File: src/rtl/fifo_ctrl.sv
// Pointer and flag controller for a single-clock FIFO buffer: it arbitrates
// write/read requests and reports occupancy, thresholds, read-valid and sticky errors.
module fifo_ctrl #(
    parameter int DEPTH    = 7,
    parameter int AF_LEVEL = (1 << DEPTH) - 2,
    parameter int AE_LEVEL = 2
) (
    input  logic             clk_in,
    input  logic             reset,
    input  logic             flush,
    input  logic             wr_req,
    input  logic             rd_req,
    output logic             insert,
    output logic             remove,
    output logic [DEPTH:0]   wr_ptr,
    output logic [DEPTH:0]   rd_ptr,
    output logic [DEPTH:0]   count,
    output logic             full,
    output logic             empty,
    output logic             almost_full,
    output logic             almost_empty,
    output logic             data_valid,
    output logic             overflow,
    output logic             underflow
);

    localparam logic [DEPTH:0] AF_THR = (DEPTH + 1)'(AF_LEVEL);
    localparam logic [DEPTH:0] AE_THR = (DEPTH + 1)'(AE_LEVEL);

    logic [DEPTH:0] wr_ptr_q, wr_ptr_d;
    logic [DEPTH:0] rd_ptr_q, rd_ptr_d;
    logic           data_valid_q, data_valid_d;
    logic           overflow_q, overflow_d;
    logic           underflow_q, underflow_d;

    // Flags come only from registered pointers, so a request never feeds the
    // opposite strobe combinationally.
    assign count        = wr_ptr_q - rd_ptr_q;
    assign full         = (wr_ptr_q[DEPTH] != rd_ptr_q[DEPTH]) &&
                          (wr_ptr_q[DEPTH-1:0] == rd_ptr_q[DEPTH-1:0]);
    assign empty        = (wr_ptr_q == rd_ptr_q);
    assign almost_full  = (count >= AF_THR);
    assign almost_empty = (count <= AE_THR);

    assign insert = wr_req & ~full  & ~flush & ~reset;
    assign remove = rd_req & ~empty & ~flush & ~reset;

    always_comb begin
        // NOTE: every _d gets a default first so no path leaves it unassigned (no latch).
        wr_ptr_d     = wr_ptr_q;
        rd_ptr_d     = rd_ptr_q;
        data_valid_d = remove;
        overflow_d   = overflow_q  | (wr_req & full);
        underflow_d  = underflow_q | (rd_req & empty);
        if (insert) wr_ptr_d = wr_ptr_q + 1'b1;
        if (remove) rd_ptr_d = rd_ptr_q + 1'b1;
        if (flush) begin
            wr_ptr_d     = '0;
            rd_ptr_d     = '0;
            data_valid_d = 1'b0;
            overflow_d   = 1'b0;
            underflow_d  = 1'b0;
        end
    end

    // NOTE: state registers use non-blocking assignments so every flop samples pre-edge values.
    always_ff @(posedge clk_in or posedge reset) begin
        if (reset) begin
            wr_ptr_q     <= '0;
            rd_ptr_q     <= '0;
            data_valid_q <= 1'b0;
            overflow_q   <= 1'b0;
            underflow_q  <= 1'b0;
        end else begin
            wr_ptr_q     <= wr_ptr_d;
            rd_ptr_q     <= rd_ptr_d;
            data_valid_q <= data_valid_d;
            overflow_q   <= overflow_d;
            underflow_q  <= underflow_d;
        end
    end

    assign wr_ptr     = wr_ptr_q;
    assign rd_ptr     = rd_ptr_q;
    assign data_valid = data_valid_q;
    assign overflow   = overflow_q;
    assign underflow  = underflow_q;

endmodule

File: config.mk
export PLATFORM = asap7
export DESIGN_NAME = fifo_ctrl
export DESIGN_NICKNAME = d
export VERILOG_FILES = /design/src/rtl/fifo_ctrl.sv
export SDC_FILE = /design/constraint.sdc
export NUM_CORES = 1
export LEC_CHECK = 0
export ABC_CLOCK_PERIOD_IN_PS = 411
export BUFFER_PORTS_ARGS = -buffer_cell BUFx2_ASAP7_75t_R
export CORE_MARGIN = 1.2
export CORE_UTILIZATION = 50
export CORNER = BC
export CTS_CLUSTER_DIAMETER = 50
export CTS_CLUSTER_SIZE = 30
export DETAILED_ROUTE_END_ITERATION = 6
export PLACE_DENSITY = 0.85
export SETUP_SLACK_MARGIN = 10.0
export SLEW_MARGIN = 20
export SYNTH_ARGS = -nofsm -noshare
export SYNTH_HDL_FRONTEND = slang
export SYNTH_SLANG_ARGS = --single-unit
File: constraint.sdc
# times in ps, capacitances in fF
create_clock -name clk_in -period 411 [get_ports clk_in]
set_input_delay 82.2 -clock clk_in [delete_from_list [all_inputs] [get_ports clk_in]]
set_output_delay 82.2 -clock clk_in [all_outputs]
set_load 10 [all_outputs]
==> results.sh <==
export IMPL_wl_m3_um=205
export IMPL_cts_hold_buf=0
export IMPL_hold_path_class="reg -> reg"
export IMPL_grt_pass1_wl_um=677
export IMPL_clkSlewWorstSetupHoldPaths_ps=23
export IMPL_hold_viol_final=0
export IMPL_min_path_cells=3
export IMPL_relSlewSlack_pct=63.0
export IMPL_synth_top_area_share_pct=33.6
export IMPL_wl_per_cell_um=1.69
export IMPL_synthCells=156
export IMPL_whs_endpoint="underflow$_DFF_PP0_"
export IMPL_clock_sinks=19
export IMPL_cp_data_arrival_time_ps=297
export IMPL_peakVddDrop_v=0.00182
export IMPL_track_usage_pct=6.61
export IMPL_drtIter0Drc=44
export IMPL_ant_nets=0
export IMPL_path_class="reg -> out"
export IMPL_start_util_pct=53.3
export IMPL_r2r_cells=7
export IMPL_drc=0
export IMPL_final_common_cell="BUFx2"
export IMPL_die_height_um=8.95
export IMPL_route_m4_wl_um=52
export IMPL_fin_total_pwr_w=0.000110
export IMPL_final_max_slew_violation_count=0
export IMPL_cts_buffers=3
export IMPL_ys_seq_area_share_pct=33.6
export IMPL_yosysUniqueCellTypes=32
export IMPL_num_rows=23
export IMPL_via_per_inst=6.35
export IMPL_yosysTopAreaCell="DFFASRHQNx1"
export IMPL_clock_latency_ps=33
export IMPL_cp_start_kind="flip-flop"
export IMPL_cts_tree="built"
export IMPL_num_vias=1581
export IMPL_die_width_um=8.95
export IMPL_grt_pass1_vias=1489
export IMPL_drv_cap=0
export IMPL_syn_to_final_growth_pct=19.0
export IMPL_multi_input_area_sq_um=12.1
export IMPL_synth_area_leaders="DFFASRHQNx1 (34%), XNOR2x2 (9.7%), AND2x2 (4.9%), XNOR2x1 (4.9%), INVx1 (4.5%)"
export IMPL_fin_tns_setup_ps=0
export IMPL_ys_warn_count=1
export IMPL_crit_reg2reg_launch="rd_ptr[2]$_DFFE_PP0P_"
export IMPL_fillers=240
export IMPL_mostFrequentLayoutCells="BUFx2 (41), INVx1 (20), DFFASRHQNx1 (19), TIEHIx1 (19), XNOR2x2 (13)"
export IMPL_postCtsResizedCells=0
export IMPL_finalCritPeriodShare_pct=92.3
export IMPL_topRoutingLayerUsed="M5"
export IMPL_netlist_area_sq_um=21.5
export IMPL_skew_ps=2.47
export IMPL_ys_ff_latch=19
export IMPL_die_area_sq_um=80.1
export IMPL_timing_hold_ws_ps=59.3
export IMPL_drt_pass1_iterations=3
export IMPL_critPathCaptureType="primary output"
export IMPL_grt_max_degree=20
export IMPL_io_buffers=37
export IMPL_hp_start="underflow$_DFF_PP0_"
export IMPL_r2r_slack_ps=133
export IMPL_wl_m2_um=147
export IMPL_powerDensity_mw_per_mm2=4300
export IMPL_min_period_ps=379
export IMPL_seq_area_sq_um=7.20
export IMPL_post_cts_setup_buffers=0
export IMPL_critPathMaxFanout=4
export IMPL_timing_rr_end="rd_ptr[7]$_DFFE_PP0P_"
export IMPL_clockBufferDepth=2
export IMPL_syn_avg_cell_area_sq_um=0.138
export IMPL_fmax_mhz=2640
export IMPL_gr_total_overflow=0
export IMPL_finalWirelength_um=420
export IMPL_grt_setup_unrepaired="no"
export IMPL_tightestPinTransition_ps=118
export IMPL_io_pins=38
export IMPL_status="completed"
export IMPL_dp_final_hpwl_um=345
export IMPL_layout_drive_gt1_share_pct=45.3
export IMPL_htree_num_levels=1
export IMPL_cts_root_buf="BUFx2"
export IMPL_fin_nets=210
export IMPL_place_congestion=0.526
export IMPL_antenna_cells=0
export IMPL_cp_required_ps=329
export IMPL_p_leak_nw=15.5
export IMPL_finalSetupViolCount=0
export IMPL_core_area_sq_um=40.2
-- synth_stat cells --
cell,instances
DFFASRHQNx1,19
BUFx2,1
OA221x2,1
AND3x1,9
AO22x1,1
OA22x2,1
OA211x2,6
AO21x1,9
AND2x2,12
NOR2x1,4
INVx1,22
AOI221x1,1
XOR2x2,3
BUFx3,8
INVx2,1
AND2x4,1
NAND2x1,4
MAJx2,4
OAI21x1,5
OR3x1,5
OR2x2,3
XNOR2x2,13
OR4x1,4
FAx1,1
OR5x1,3
OA21x2,1
AO31x2,1
XNOR2x1,6
BUFx6f,3
TIEHIx1,1
AOI22x1,1
AND5x1,2
-- kinds of logic (layout without fill, tap and decap cells) --
family                   after synthesis  after routing  synth area share (%)
AO/OA/AOI/OAI                         27             27                  15.2
XOR/XNOR                              22             22                  16.8
adder cells (fa/ha/maj)                5              5                  3.40
buffers and inverters                 35             64                  10.4
flip-flops                            19             19                  33.6
other                                  1             19                 0.204
AND/OR/NAND/NOR                       47             47                  20.4
-- critical path, stage by stage, from the launching register on --
cell         delay, ps
DFFASRHQNx1         59
INVx3               13
AND2x4              15
FAx1                18
MAJx2               28
AOI221x1            11
OR2x2               17
XNOR2x2             26
OR5x1               39
NOR2x2               8
BUFx2               26
-- worst max path at each step --
stage,slack [ps],start,to
global placement,77,rd_ptr[0]$_DFFE_PP0P_,almost_empty
CTS,31,rd_ptr[0]$_DFFE_PP0P_,almost_empty
finish,32,rd_ptr[0]$_DFFE_PP0P_,almost_empty
floorplan,-8,rd_ptr[0]$_DFFE_PP0P_,almost_empty
global route,23,rd_ptr[0]$_DFFE_PP0P_,almost_empty
detailed placement,72,rd_ptr[0]$_DFFE_PP0P_,almost_empty
-- routing by layer --
layer,track usage [%],vias to the layer above
M7,0,-
M6,0,0
M5,2.23,0
M4,2.24,18
M3,13.5,104
M2,14.2,882
M1,-,577
-- metrics by stage --
stage / worst slack [ps] / util (%) / std cells / instance area [sq um]
2_1_floorplan: -8.09 / - / 174 / 22.4
3_3_place_gp: 77.3 / 62.8 / 245 / 25.3
3_5_place_dp: 71.9 / 62.8 / 245 / 25.3
4_1_cts: 31.3 / 63.5 / 249 / 25.5
5_1_grt: 23.3 / 63.5 / 249 / 25.5
6_report: 31.6 / 63.5 / 249 / 25.5
-- power by group --
part / total, W / internal (W) / switching (W)
Combinational: 0.0000345 / 0.0000104 / 0.0000241
Clock: 0.0000343 / 0.0000130 / 0.0000213
Sequential: 0.0000410 / 0.0000398 / 0.00000116
-- area by class of cell --
| class | instances | share of cell area [%] |
|---|---|---|
| tie cells | 19 | 3.25 |
| multi-input cells | 101 | 47.4 |
| flip-flops and latches | 19 | 28.2 |
| well taps | 46 | 5.25 |
| inverters | 23 | 4.17 |
| clock buffers | 4 | 1.14 |
| repair buffers | 37 | 10.6 |
-- sequential cells by signal, summed over array words and instances, names as in the netlist --
register	flops
overflow	1
underflow	1
data_valid	1
rd_ptr	8
wr_ptr	8
Power figures use the tool's default switching activity.
